==> config.mk <==
export PLATFORM = asap7
export DESIGN_NAME = instruction_fetch_stage
export DESIGN_NICKNAME = d
export VERILOG_FILES = /design/src/rtl/riscv_pkg.sv /design/src/rtl/pc_register.sv /design/src/rtl/instruction_fetch_stage.sv
export SDC_FILE = /design/constraint.sdc
export NUM_CORES = 1
export LEC_CHECK = 0
export BUFFER_PORTS_ARGS = -buffer_cell BUFx2_ASAP7_75t_R
export CAP_MARGIN = 0
export CORE_ASPECT_RATIO = 0.5
export CORE_MARGIN = 1.2
export CORE_UTILIZATION = 40
export CORNER = WC
export DETAILED_ROUTE_END_ITERATION = 12
export HOLD_SLACK_MARGIN = 12.0
export PLACE_DENSITY = 0.6
export SLEW_MARGIN = 25
export SYNTH_ARGS = -nofsm -noshare
export SYNTH_HDL_FRONTEND = slang
export SYNTH_SLANG_ARGS = --single-unit
==> constraint.sdc <==
# times in ps, capacitances in fF
create_clock -name clk -period 640 [get_ports clk]
set_input_delay 64 -clock clk [delete_from_list [all_inputs] [get_ports clk]]
set_output_delay 64 -clock clk [all_outputs]
set_load 3 [all_outputs]
==> src/rtl/riscv_pkg.sv <==
// Shared definitions for the RISC-V front end.
// Reset PC, canonical NOP and fetch FSM state encoding.
package riscv_pkg;

    localparam int unsigned ILEN = 32;
    localparam logic [ILEN-1:0] RESET_PC = 32'h0000_0000;
    localparam logic [ILEN-1:0] NOP_INSTR = 32'h0000_0013;

    typedef enum logic [1:0] {
        IDLE  = 2'd0,
        FETCH = 2'd1,
        DRAIN = 2'd2
    } fetch_state_t;

endpackage

==> src/rtl/pc_register.sv <==
// Program counter: redirect load has priority over +4 increment.
// Redirect targets are forced to word alignment.
module pc_register
    import riscv_pkg::*;
#(
    parameter logic [ILEN-1:0] RESET_PC_P = RESET_PC
) (
    input  logic            clk,
    input  logic            rstN,
    input  logic            load,
    input  logic [ILEN-1:0] target,
    input  logic            inc,
    output logic [ILEN-1:0] pc
);

    always_ff @(posedge clk) begin
        if (!rstN) begin
            pc <= RESET_PC_P;
        end else if (load) begin
            pc <= target & ~32'h3;
        end else if (inc) begin
            pc <= pc + 32'd4;
        end
    end

endmodule

==> src/rtl/instruction_fetch_stage.sv <==
// Fetch stage: owns the PC, issues one imem request at a time
// and presents a registered slot to the IF/ID register.
module instruction_fetch_stage
    import riscv_pkg::*;
#(
    parameter logic [ILEN-1:0] RESET_PC_P  = RESET_PC,
    parameter logic [ILEN-1:0] NOP_INSTR_P = NOP_INSTR
) (
    input  logic            clk,
    input  logic            rstN,
    input  logic            hazardPCWrite,
    input  logic            branchTaken,
    input  logic [ILEN-1:0] branchTarget,
    output logic            imemReq,
    output logic [ILEN-1:0] imemAddr,
    input  logic            imemReady,
    input  logic [ILEN-1:0] imemRdata,
    output logic [ILEN-1:0] pcOut,
    output logic [ILEN-1:0] instructionOut,
    output logic            fetchValid
);

    fetch_state_t    state;
    logic [ILEN-1:0] pc;
    logic [ILEN-1:0] reqAddr;
    logic            outstanding;
    logic            handshake;
    logic            accept;

    // In FETCH an outstanding request always targets pc, so +4 on pc
    // equals imemAddr+4.
    assign imemReq   = (state != IDLE) &&
                       (outstanding || !fetchValid || hazardPCWrite);
    assign imemAddr  = outstanding ? reqAddr : pc;
    assign handshake = imemReq && imemReady;
    assign accept    = (state == FETCH) && handshake && !branchTaken;

    pc_register #(
        .RESET_PC_P(RESET_PC_P)
    ) u_pc (
        .clk   (clk),
        .rstN  (rstN),
        .load  (branchTaken),
        .target(branchTarget),
        .inc   (accept),
        .pc    (pc)
    );

    always_ff @(posedge clk) begin
        if (!rstN) begin
            state          <= IDLE;
            reqAddr        <= RESET_PC_P;
            outstanding    <= 1'b0;
            fetchValid     <= 1'b0;
            pcOut          <= RESET_PC_P;
            instructionOut <= NOP_INSTR_P;
        end else begin
            unique case (state)
                IDLE: begin
                    state <= FETCH;
                end
                FETCH: begin
                    if (branchTaken) begin
                        fetchValid     <= 1'b0;
                        instructionOut <= NOP_INSTR_P;
                        if (imemReq && !imemReady) begin
                            // Request already on the bus: hold it, drop its data
                            state       <= DRAIN;
                            outstanding <= 1'b1;
                            reqAddr     <= imemAddr;
                        end else begin
                            outstanding <= 1'b0;
                        end
                    end else if (handshake) begin
                        fetchValid     <= 1'b1;
                        pcOut          <= imemAddr;
                        instructionOut <= imemRdata;
                        outstanding    <= 1'b0;
                    end else begin
                        if (imemReq) begin
                            outstanding <= 1'b1;
                            reqAddr     <= imemAddr;
                        end
                        if (hazardPCWrite) begin
                            fetchValid     <= 1'b0;
                            instructionOut <= NOP_INSTR_P;
                        end
                    end
                end
                DRAIN: begin
                    if (imemReady) begin
                        state       <= FETCH;
                        outstanding <= 1'b0;
                    end
                end
                default: begin
                    state <= IDLE;
                end
            endcase
        end
    end

endmodule

Word-level counts from Yosys, hierarchy flattened
Cells that the tools add are included.
{ "totals": {"regBits": 132, "input_bits": 69, "output_inout_bits": 98} }
{ "classes": {"add_sub_neg": 1, "eq_ne": 8, "n_mux": 23, "bitwise_logic": 2, "n_reduce_logical": 22} }
{ "op_table": {"columns": ["operator", "count"], "rows": [
  ["2-to-1 mux 32 bit", 10],
  ["adder 32 x 3 -> 32 bit (second input constant)", 1],
  ["AND reduction 3 bit", 3],
  ["2-to-1 mux 1 bit", 8],
  ["nonzero test 2 bit", 4],
  ["2-to-1 mux 2 bit", 3],
  ["!= test 2 bit (second input constant)", 3],
  ["case mux 2 bit (3 select lines)", 1],
  ["logical AND 1 bit", 5],
  ["!= test 2 x 1 -> 1 bit (second input constant)", 2],
  ["!= test 4 bit (second input constant)", 1],
  ["AND reduction 4 bit", 1],
  ["logical NOT 1 bit", 3],
  ["nonzero test 3 bit", 1],
  ["== test 2 x 1 -> 1 bit (second input constant)", 1],
  ["== test 2 bit (second input constant)", 1],
  ["logical NOT 2 bit", 1],
  ["logical OR 1 bit", 2],
  ["NOT 1 bit", 2],
  ["case mux 1 bit (2 select lines)", 1],
  ["AND reduction 2 bit", 1],
  ["OR reduction 2 bit", 1]
]} }

Longest topological paths before layout
Gate-level depths: netlist of the first run.
{ "depth": {"depth_word": 9, "depth_mapped": 8, "mapped_depth_nobuf": 5} }

By module
A second synthesis of the first run with hierarchy kept.
{ "hier_totals": {"hier_cells": 918, "hier_area_um2": 106.769} }
{ "modules_own_cells": {"columns": ["mod", "n_inst", "cells_each", "area_per_inst_um2", "seq_area_each_um2"], "rows": [
  ["instruction_fetch_stage", 1, 632, 73.396, 29.160],
  ["pc_register", 1, 286, 33.374, 8.748]
]} }

Worst setup path after synthesis of the first run
OpenSTA, ideal clock, no wires.
{ "synth_path": {"kind": "register to register", "from": "reg u_pc.pc[3]", "to": "reg u_pc.pc[21]", "arrival_ps": 484.5, "setup_slack_ps": 128.2, "stages_incl_launch_ff": 8, "synth_period_minus_slack_ps": 511.8, "cell_sequence": "DFFHQNx1 -> OR5x1 -> OR4x1 -> BUFx3 -> OR5x1 -> XOR2x2 -> OA211x2 -> BUFx3"} }
{ "synth_via": {"elab_chain_len": 3} }
{ "synth_lines": {"columns": ["element", "line", "text"], "rows": [
  ["start, declared", "pc_register.sv:13", "output logic [ILEN-1:0] pc"],
  ["start signal, assigned", "pc_register.sv:20", "pc <= target & ~32'h3;"],
  ["start signal, assigned", "pc_register.sv:22", "pc <= pc + 32'd4;"],
  ["adder 32 x 3 -> 32 bit", "pc_register.sv:22", null],
  ["2-to-1 mux 32 bit", "pc_register.sv:21", "end else if (inc) begin"],
  ["2-to-1 mux 32 bit", "pc_register.sv:19", "end else if (load) begin"]
]} }
No other way between the ends. The select of a mux whose other input is x is not followed.
A chain may end at the register's enable or synchronous reset.

Final worst setup path of the first run
Same ends and word-level chain as after synthesis.

==> results of run 1 <==
cell type report:
type | instances | area (um^2) | area share [%]
inverters | 93 | 4.10 | 3.57
clock inverters | 3 | 0.219 | 0.191
flip-flops and latches | 130 | 37.9 | 33.0
well taps | 80 | 2.33 | 2.03
clock buffers | 29 | 7.74 | 6.74
multi-input cells | 444 | 45.8 | 39.9
repair buffers | 221 | 16.7 | 14.6
power breakdown:
group,internal [mW],switching [mW]
Clock,0.201,0.0878
Combinational,0.0456,0.0475
Sequential,0.205,0.00841
Total,0.451,0.144
cell usage in the layout, fill, tap and decap left out, types with 3 or more instances in the layout:
cell type / n
OR3x1: 14
BUFx16f: 17
AND3x1: 8
OR4x1: 20
OA21x2: 35
AO21x1: 42
NAND2x1: 55
OR2x2: 8
BUFx10: 5
AND2x2: 54
OA211x2: 77
AOI21x1: 19
AND4x1: 6
AO32x1: 52
NOR2x1: 21
DFFHQNx1: 130
BUFx3: 3
BUFx4f: 4
AO22x1: 10
OR5x1: 7
INVx3: 4
INVx1: 92
NOR3x1: 3
BUFx2: 214
OAI21x1: 3
critical path: cells and delay by family (launching register included):
kind	cells	cell delay, ps
AO/OA/AOI/OAI	1	37
XOR/XNOR	1	55
flip-flops	1	111
AND/OR/NAND/NOR	3	304
synth_stat cells:
cell type,number,area (um^2)
NOR2x1,21,1.84
AND5x1,1,0.117
OA31x2,2,0.437
OA21x2,35,3.57
XOR2x2,2,0.321
AOI211x1,1,0.175
AOI22x1,1,0.146
OR2x2,8,0.700
AO221x1,1,0.146
AND2x2,54,4.72
AO32x1,52,6.07
DFFHQNx1,130,37.9
BUFx2,154,11.2
NOR3x1,3,0.481
OA211x2,77,8.98
OR5x1,7,0.816
OR3x1,14,1.22
AOI21x1,19,2.22
XNOR2x2,2,0.321
OR4x1,20,2.04
AO21x1,42,3.67
INVx1,93,4.07
AND3x1,8,0.700
AO22x1,10,1.31
BUFx3,2,0.175
OAI21x1,3,0.350
NAND2x1,55,4.81
AND4x1,6,0.612
cell families (layout without fill, tap and decap cells):
group | Yosys count | count (layout) | share of synthesized area (%)
simple gates | 197 | 197 | 18.2
xor+xnor | 4 | 4 | 0.647
compound gates | 243 | 243 | 27.3
buf+inv | 249 | 346 | 15.6
flops | 130 | 130 | 38.2
stage by stage:
stage	hold WS [ps]	util, %
global placement	81.9	43.0
finish	18.3	47.9
CTS	12.1	47.4
detailed placement	81.8	43.0
global route	12.4	47.9
floorplan	78.6	-
registers in the layout, summed over array words and instances (netlist names):
signal          count
fetchValid          1
reqAddr            32
state               2
instructionOut     32
u_pc.pc            30
outstanding         1
pcOut              32
worst paths after layout:
path / startpoint / end / slack, ps
max: u_pc.pc[3]$_SDFFE_PN0P_ / u_pc.pc[21]$_SDFFE_PN0P_ / 103
min: branchTarget[5] / u_pc.pc[5]$_SDFFE_PN0P_ / 18
max reg2reg: u_pc.pc[3]$_SDFFE_PN0P_ / u_pc.pc[21]$_SDFFE_PN0P_ / 103
min reg2reg: reqAddr[0]$_SDFFE_PN0P_ / reqAddr[0]$_SDFFE_PN0P_ / 82
metal layers:
metal  vias to the layer above  GRT usage, %
M7                           -             0
M6                           0             0
M5                           0          3.48
M4                         126          2.82
M3                         480          15.0
M2                        4065          19.9
M1                        2940             -
what timing repair did:
item                                   4_1_cts  5_1_grt
setup buffers                                0        0
hold buffers                                35        8
endpoints found under the hold margin       35        8
==> metrics.md, run 1 <==
| Metric | Value |
|---|---|
| Gr usage total | `8.36%` |
| Crit path DAT | `624 ps` |
| Quantity of I/O buffers inserted on ports | `164` |
| Startpoint Class | `flop` |
| Largest net degree at the start of global routing | `93` |
| Iter 0 DRT Violations | `199` |
| Average cell area after synthesis | `0.120 um^2` |
| CP Cell Sequence | `OR5x1 -> OR4x1 -> OR5x1 -> XOR2x2 -> OA211x2` |
| Critical path data required time | `727 ps` |
| RSZ-0062 raised after global routing | `no` |
| Vias per Instance | `7.61` |
| Max Clk Rate | `1.86 GHz` |
| Via count | `7611` |
| CP Class | `flop to flop` |
| GP Congestion | `0.551` |
| Final net count | `976` |
| CP most frequent cell | `OR5x1` |
| Final ANT Viol Nets | `0` |
| Total congestion overflow | `0` |
| Initial Util | `41.4%` |
| CTS tree | `done` |
| Placed Instance Area | `103 um^2` |
| FF-to-FF path depth | `5` |
| M4 Routed Length | `196 um` |
| Final TNS setup | `0 ps` |
| Max clock buf depth | `2` |
| Area of the core | `240 um^2` |
| Syn Std Cell Area | `99.2 um^2` |
| Worst-Margin Slew | `218 ps` |
| DPL Wire Length | `1490 um` |
| # H-tree levels | `4` |
| Critical Path Sink Type | `flop` |
| Post-Syn Instances | `823` |
| Non-Filler Instances | `1000` |
| Flip-flop and latch count after synthesis | `130` |
| Endpoints failing hold | `0` |
| TritonRoute pass-1 iters | `5` |
| Num rows | `40` |
| Total CTS buffers | `17` |
| PD cells | `5200 nW/um^2` |
| Leak | `1490 nW` |
| HP Class | `primary input to flop` |
| Clock sink count | `130` |
| ANT cells | `0` |
| Uppermost routed layer | `M5` |
| Width of the die | `24.7 um` |
| Cts repair resizes | `0` |
| Max VDD drop | `2.08 mV` |
| CP peak stage delay | `111 ps` |
| # fillers | `1250` |
| Design Area, Final | `115 um^2` |
| Final-report max-slew violation count | `0` |
| Post-Place Worst Slack | `112 ps` |
| First-pass GRT wire length | `3540 um` |
| WHS Path Cells | `3` |
| Fin crit period | `537 ps` |
| Status | `finished clean` |
| Clock slew at reported path FFs | `18 ps` |
| # IOs | `167` |
| Number of remaining DRC errors | `0` |
| Routed len/inst | `2.31 um` |
| Tot Pwr | `597 uW` |
| Post-synthesis sequential area ratio | `38.2%` |
| M2 Wirelength | `995 um` |
| Routed length on M3 | `999 um` |
| Crit path max fanout | `9` |
| Worst path slowest cell | `DFFHQNx1` |
| Fraction of layout cells with a size suffix above 1 | `47.2%` |
| Die area | `334 um^2` |
| Drt total wl | `2310 um` |
| Area growth syn-to-layout | `15.8%` |
| Mapped Nets | `892` |
| Final WS setup | `103 ps` |
| Yosys warning total | `1` |
| Vias in the first global route | `6807` |
| Clock Latency Late Sink | `114 ps` |
| Cells after DPL | `923` |
| Tcrit/Tclk final | `83.9%` |
| Clk root buf | `BUFx8` |
| Die Y | `13.5 um` |
| Setup violations, final | `0` |
| Post-synth cell types | `28` |
| Clock Skew | `9.98 ps` |
| Max cap viols | `0` |
| Slew HR | `31.7%` |
Note: power is estimated with default switching activity, not from simulation.
==> inputs of run 2 (changes only) <==
Settings changed: PLACE_DENSITY 0.6 to 0.62.
Clock period 640 ps to 460 ps, I/O delays scaled along.
==> metrics.md, run 2 (synthesis gave the netlist of run 1 again) <==
| Metric | Value |
|---|---|
| Status | `finished clean` |
| Iter 0 DRT Violations | `229 (+15%)` |
| TritonRoute pass-1 iters | `4 (-1)` |
| Cells after DPL | `957 (+3.7%)` |
| HP Class | `primary input to flop` |
| First-pass GRT wire length | `3670 um (+3.4%)` |
| Clock slew at reported path FFs | `18 ps (about the same)` |
| Fin crit period | `448 ps (-88.8 ps)` |
| Vias in the first global route | `7120 (+4.6%)` |
| Critical path data required time | `560 ps (-167 ps)` |
| CP Class | `flop to flop` |
| Fraction of layout cells with a size suffix above 1 | `50.3% (+3.1 points)` |
| Gr usage total | `8.65% (+0.30 points)` |
| Max cap viols | `0 (unchanged)` |
| Initial Util | `41.4% (unchanged)` |
| Endpoints failing hold | `0 (unchanged)` |
| Critical Path Sink Type | `flop` |
| Final TNS setup | `0 ps (unchanged)` |
| Max VDD drop | `3.21 mV (+55%)` |
| Num rows | `40 (unchanged)` |
| Combinational Power Share | `16.4% (+0.6 points)` |
| Cell-internal power | `641 uW (+42%)` |
| Quantity of I/O buffers inserted on ports | `164 (unchanged)` |
| Die area | `334 um^2 (unchanged)` |
| Via count | `7848 (+3.1%)` |
| GP Congestion | `0.556 (+0.89%)` |
| Largest net degree at the start of global routing | `68 (-27%)` |
| Startpoint Class | `flop` |
| Clock Latency Late Sink | `113 ps (about the same)` |
| Placed Instance Area | `106 um^2 (+2.8%)` |
| Slew HR | `44.1% (+12 points)` |
| Routed len/inst | `2.26 um (-2.1%)` |
| DPL Wire Length | `1580 um (+6.6%)` |
| RSZ-0062 raised after global routing | `yes` |
| Total CTS buffers | `17 (unchanged)` |
| Switch Pwr | `208 uW (+44%)` |
| Setup violations, final | `0 (unchanged)` |
| Vias per Instance | `7.43 (-2.4%)` |
| # H-tree levels | `4 (unchanged)` |
| PD cells | `7110 nW/um^2 (+37%)` |
| Final ANT Viol Nets | `0 (unchanged)` |
| CTS tree | `done` |
| Design Area, Final | `120 um^2 (+4.2%)` |
| Non-Filler Instances | `1056 (+5.6%)` |
| R2r setup slk | `12 ps (-91 ps)` |
| Clk root buf | `BUFx8` |
| # IOs | `167 (unchanged)` |
| Area of the core | `240 um^2 (unchanged)` |
| Commonest non-fill, non-tap cell in the layout | `BUFx2` |
| Drt total wl | `2390 um (+3.4%)` |
| Number of remaining DRC errors | `0 (unchanged)` |
| Max clock buf depth | `2 (unchanged)` |
| Crit path DAT | `548 ps (-76 ps)` |
| # fillers | `1242 (-0.64%)` |
| Worst-Margin Slew | `179 ps (-39.6 ps)` |
| Leak | `1590 nW (+6.2%)` |
| Max Clk Rate | `2.23 GHz (+20%)` |
| Final net count | `1032 (+5.7%)` |
| Clock power share | `49.0% (+0.6 points)` |
| Area growth syn-to-layout | `20.6%` |
| Total congestion overflow | `0 (unchanged)` |
| Clock Skew | `8.67 ps (-1.31 ps)` |
| Die Y | `13.5 um (unchanged)` |
| Sequential Power Share | `34.6% (-1.2 points)` |
| Tcrit/Tclk final | `97.4% (+14 points)` |
| Commonest cells after routing, fill and taps aside | `BUFx2 (262), DFFHQNx1 (130), INVx1 (92)` |
| ANT cells | `0 (unchanged)` |
| Width of the die | `24.7 um (unchanged)` |
| Net Sw Frac | `24.4% (+0.31 points)` |
| Top Registers | `instructionOut x32, pcOut x32, reqAddr x32` |
| Clock sink count | `130 (unchanged)` |
| Final-report max-slew violation count | `0 (unchanged)` |
| Crit path max fanout | `4 (-5)` |
| Worst hold slack | `15.1 ps (-3.21 ps)` |
==> run 2: path summary, 6_finish.rpt <==
check                                                       to                    start  cells after the start
worst min register to register         reqAddr[0]$_SDFFE_PN0P_  reqAddr[0]$_SDFFE_PN0P_                      1
worst max register to register        u_pc.pc[31]$_SDFFE_PN0P_  u_pc.pc[2]$_SDFFE_PN0P_                      6
worst min-delay path            instructionOut[1]$_SDFFE_PN1P_             imemRdata[1]                      5
worst max-delay path                  u_pc.pc[31]$_SDFFE_PN0P_  u_pc.pc[2]$_SDFFE_PN0P_                      6
==> run 2: final cells by class <==
cell class / count / area [um^2] / share of cell area (%)
inverters: 93 / 4.10 / 3.43
well taps: 80 / 2.33 / 1.95
multi-input cells: 444 / 45.8 / 38.3
clock inverters: 6 / 0.525 / 0.439
clock buffers: 26 / 7.76 / 6.49
repair buffers: 277 / 21.1 / 17.7
flip-flops and latches: 130 / 37.9 / 31.7
==> run 2: worst max-delay path, cell delays in order (launching register included) <==
cell and delay (ps):
DFFHQNx1 80, OR5x1 96, BUFx3 43, OR4x1 67, OR3x1 58, OA211x2 54, OA31x2 37
==> run 2: metal layers <==
layer  up-vias  GRT usage [%]  wire (um)
M7           -              0          0
M6           0              0          0
M5           0           3.66        124
M4         121           2.25        185
M3         469           15.7       1050
M2        4206           20.9       1030
M1        3052              -          -
==> run 2: what timing repair did <==
action / in CTS / in global routing
setup buffers: 2 / 3
pin swaps: 1 / 1
endpoints found under the setup margin: 33 / 17
hold buffers: 59 / 2
endpoints found under the hold margin: 59 / 2
resized for setup: 6 / 3
gates cloned: 1 / 0
==> run 2: metrics by stage <==
step | setup slack, ps | power, mW | utilization [%]
final | 12.1 | 0.850 | 49.9
after global routing | -1.42 | 0.873 | 49.9
after CTS | -0.0954 | 0.854 | 49.7
after detailed placement | -1.84 | 0.433 | 44.2
after global placement | 1.75 | 0.432 | 44.2
after floorplan | -43.8 | 0.411 | -
==> run 2: power by group through the flow <==
stage	registers, mW	logic (mW)	clock network [mW]
detailed placement	0.301	0.131	0
CTS	0.294	0.139	0.421
finish	0.294	0.139	0.417
floorplan	0.302	0.109	0
global route	0.295	0.147	0.432
global placement	0.301	0.130	0
==> inputs of run 3 (changes only) <==
Settings changed: REMOVE_ABC_BUFFERS from default to 1, SKIP_LAST_GASP from default to 1.
==> metrics.md, run 3 (synthesis gave the netlist of run 1 again) <==
| Metric | Value |
|---|---|
| Worst-Margin Slew | `156 ps (-23.3 ps)` |
| Area growth syn-to-layout | `22.0%` |
| Leak | `1620 nW (+1.9%)` |
| ANT cells | `0 (unchanged)` |
| Slew HR | `51.4% (+7.3 points)` |
| GP Congestion | `0.553 (-0.50%)` |
| Num rows | `40 (unchanged)` |
| Gr usage total | `8.59% (-0.062 points)` |
| Top Registers | `instructionOut x32, pcOut x32, reqAddr x32` |
| Area of the multi-input gates | `45.8 um^2 (unchanged)` |
| Final-report max-slew violation count | `0 (unchanged)` |
| Fin crit period | `456 ps (+7.60 ps)` |
| Clock Latency Late Sink | `114 ps (about the same)` |
| Tcrit/Tclk final | `99.0% (+1.7 points)` |
| First-pass GRT wire length | `3660 um (about the same)` |
| Width of the die | `24.7 um (unchanged)` |
| Clock sink count | `130 (unchanged)` |
| HP Class | `primary input to flop` |
| PD cells | `7300 nW/um^2 (+2.7%)` |
| WHS Path Cells | `3 (-2)` |
| Final TNS setup | `0 ps (unchanged)` |
| Max VDD drop | `3.99 mV (+24%)` |
| R2r setup slk | `4 ps (-8 ps)` |
| # fillers | `1219 (-1.9%)` |
| Placed Instance Area | `106 um^2 (about the same)` |
| Commonest cells after routing, fill and taps aside | `BUFx2 (268), DFFHQNx1 (130), INVx1 (92)` |
| Largest net degree at the start of global routing | `54 (-21%)` |
| Clk root buf | `BUFx8` |
| WHS Endpoint | `u_pc.pc[17]$_SDFFE_PN0P_` |
| Quantity of I/O buffers inserted on ports | `164 (unchanged)` |
| Die area | `334 um^2 (unchanged)` |
| Total congestion overflow | `0 (unchanged)` |
| Via count | `7932 (+1.1%)` |
| DPL Wire Length | `1610 um (+1.5%)` |
| Cells after DPL | `958 (+0.10%)` |
| Critical Path Sink Type | `flop` |
| CTS tree | `done` |
| # IOs | `167 (unchanged)` |
| Number of remaining DRC errors | `0 (unchanged)` |
| Final ANT Viol Nets | `0 (unchanged)` |
| Total CTS buffers | `17 (unchanged)` |
| Iter 0 DRT Violations | `180 (-21%)` |
| Vias per Instance | `7.45 (+0.22%)` |
| Hold Startpoint | `branchTarget[17]` |
| Non-Filler Instances | `1065 (+0.85%)` |
| Crit path max fanout | `6 (+2)` |
| FF-to-FF path depth | `5 (-1)` |
| RSZ-0062 raised after global routing | `yes` |
| Design Area, Final | `121 um^2 (+1.2%)` |
| Final net count | `1041 (+0.87%)` |
| # H-tree levels | `4 (unchanged)` |
| TritonRoute pass-1 iters | `4 (unchanged)` |
| Max Clk Rate | `2.20 GHz (-1.7%)` |
| Initial Util | `41.4% (unchanged)` |
| R2R Path Start | `u_pc.pc[2]$_SDFFE_PN0P_` |
| Crit path DAT | `544 ps (-4 ps)` |
| Vias in the first global route | `7205 (+1.2%)` |
| CP Class | `flop to flop` |
| Die Y | `13.5 um (unchanged)` |
| R2r endpoint | `u_pc.pc[21]$_SDFFE_PN0P_` |
| Clock slew at reported path FFs | `18 ps (about the same)` |
| Max cap viols | `0 (unchanged)` |
| Area of the core | `240 um^2 (unchanged)` |
| Max clock buf depth | `2 (unchanged)` |
| Clock Skew | `8.87 ps (+0.202 ps)` |
| Drt total wl | `2430 um (+1.7%)` |
| Startpoint Class | `flop` |
| Reg area | `37.9 um^2 (unchanged)` |
| Critical path data required time | `548 ps (-12 ps)` |
| Commonest non-fill, non-tap cell in the layout | `BUFx2` |
| Status | `finished clean` |
| Endpoints failing hold | `0 (unchanged)` |
| Routed len/inst | `2.28 um (+0.86%)` |
| Setup violations, final | `0 (unchanged)` |
| Fraction of layout cells with a size suffix above 1 | `50.8% (+0.45 points)` |
==> run 3: stage by stage <==
step	hold slack, ps	worst slack, ps	utilization [%]	total power, mW
global placement	81.9	5.64	44.2	0.432
floorplan	39.3	-710	-	0.391
global route	14.2	-5.16	50.5	0.906
finish	18.2	4.48	50.5	0.883
detailed placement	82.3	0.921	44.2	0.433
CTS	12.5	-8.01	50.0	0.886
==> run 3: worst max path at each step <==
stage | from | end | slack, ps | cells past startpoint
6_report | u_pc.pc[2]$_SDFFE_PN0P_ | u_pc.pc[21]$_SDFFE_PN0P_ | 4 | 5
5_1_grt | outstanding$_SDFFE_PN0P_ | imemAddr[11] | -5 | 4
4_1_cts | outstanding$_SDFFE_PN0P_ | imemAddr[31] | -8 | 5
3_5_place_dp | u_pc.pc[6]$_SDFFE_PN0P_ | u_pc.pc[29]$_SDFFE_PN0P_ | 0.9 | 6
3_3_place_gp | u_pc.pc[6]$_SDFFE_PN0P_ | u_pc.pc[29]$_SDFFE_PN0P_ | 6 | 6
2_1_floorplan | outstanding$_SDFFE_PN0P_ | u_pc.pc[14]$_SDFFE_PN0P_ | -710 | 5
==> run 3: what timing repair did <==
item                                    in CTS  in global routing
hold endpoints to repair                    59                  3
resized for setup                            9                  6
hold buffers                                62                  3
setup buffers                                1                  7
gates cloned                                 0                  2
pin swaps                                    1                  3
endpoints found under the setup margin      31                 32
==> run 3: power by group <==
group          switching [mW]  leakage, nW  internal [mW]
Clock                   0.127          195          0.322
Combinational          0.0714         1070         0.0681
Sequential            0.00886          349          0.285
==> run 3: final cells by class <==
class / count / area share, %
inverters: 93 / 3.39
repair buffers: 286 / 18.0
well taps: 80 / 1.93
clock buffers: 28 / 7.14
flip-flops and latches: 130 / 31.3
multi-input cells: 444 / 37.9
clock inverters: 4 / 0.289
==> run 3: per-layer routing <==
| layer | vias up | share of wire, % | GRT usage [%] | wire length (um) |
|---|---|---|---|---|
| M1 | 3070 | - | - | - |
| M2 | 4186 | 40 | 19.5 | 962 |
| M3 | 528 | 46 | 16.3 | 1110 |
| M4 | 148 | 9.4 | 3.11 | 229 |
| M5 | 0 | 5.4 | 3.13 | 132 |
| M6 | 0 | 0 | 0 | 0 |
| M7 | - | 0 | 0 | 0 |
==> run 3: worst max-delay path, cell delays in order (launching register included) <==
cell and delay (ps):
DFFHQNx1 81, OR5x1 104, OR4x1 78, OR5x1 79, XOR2x2 53, OA211x2 36
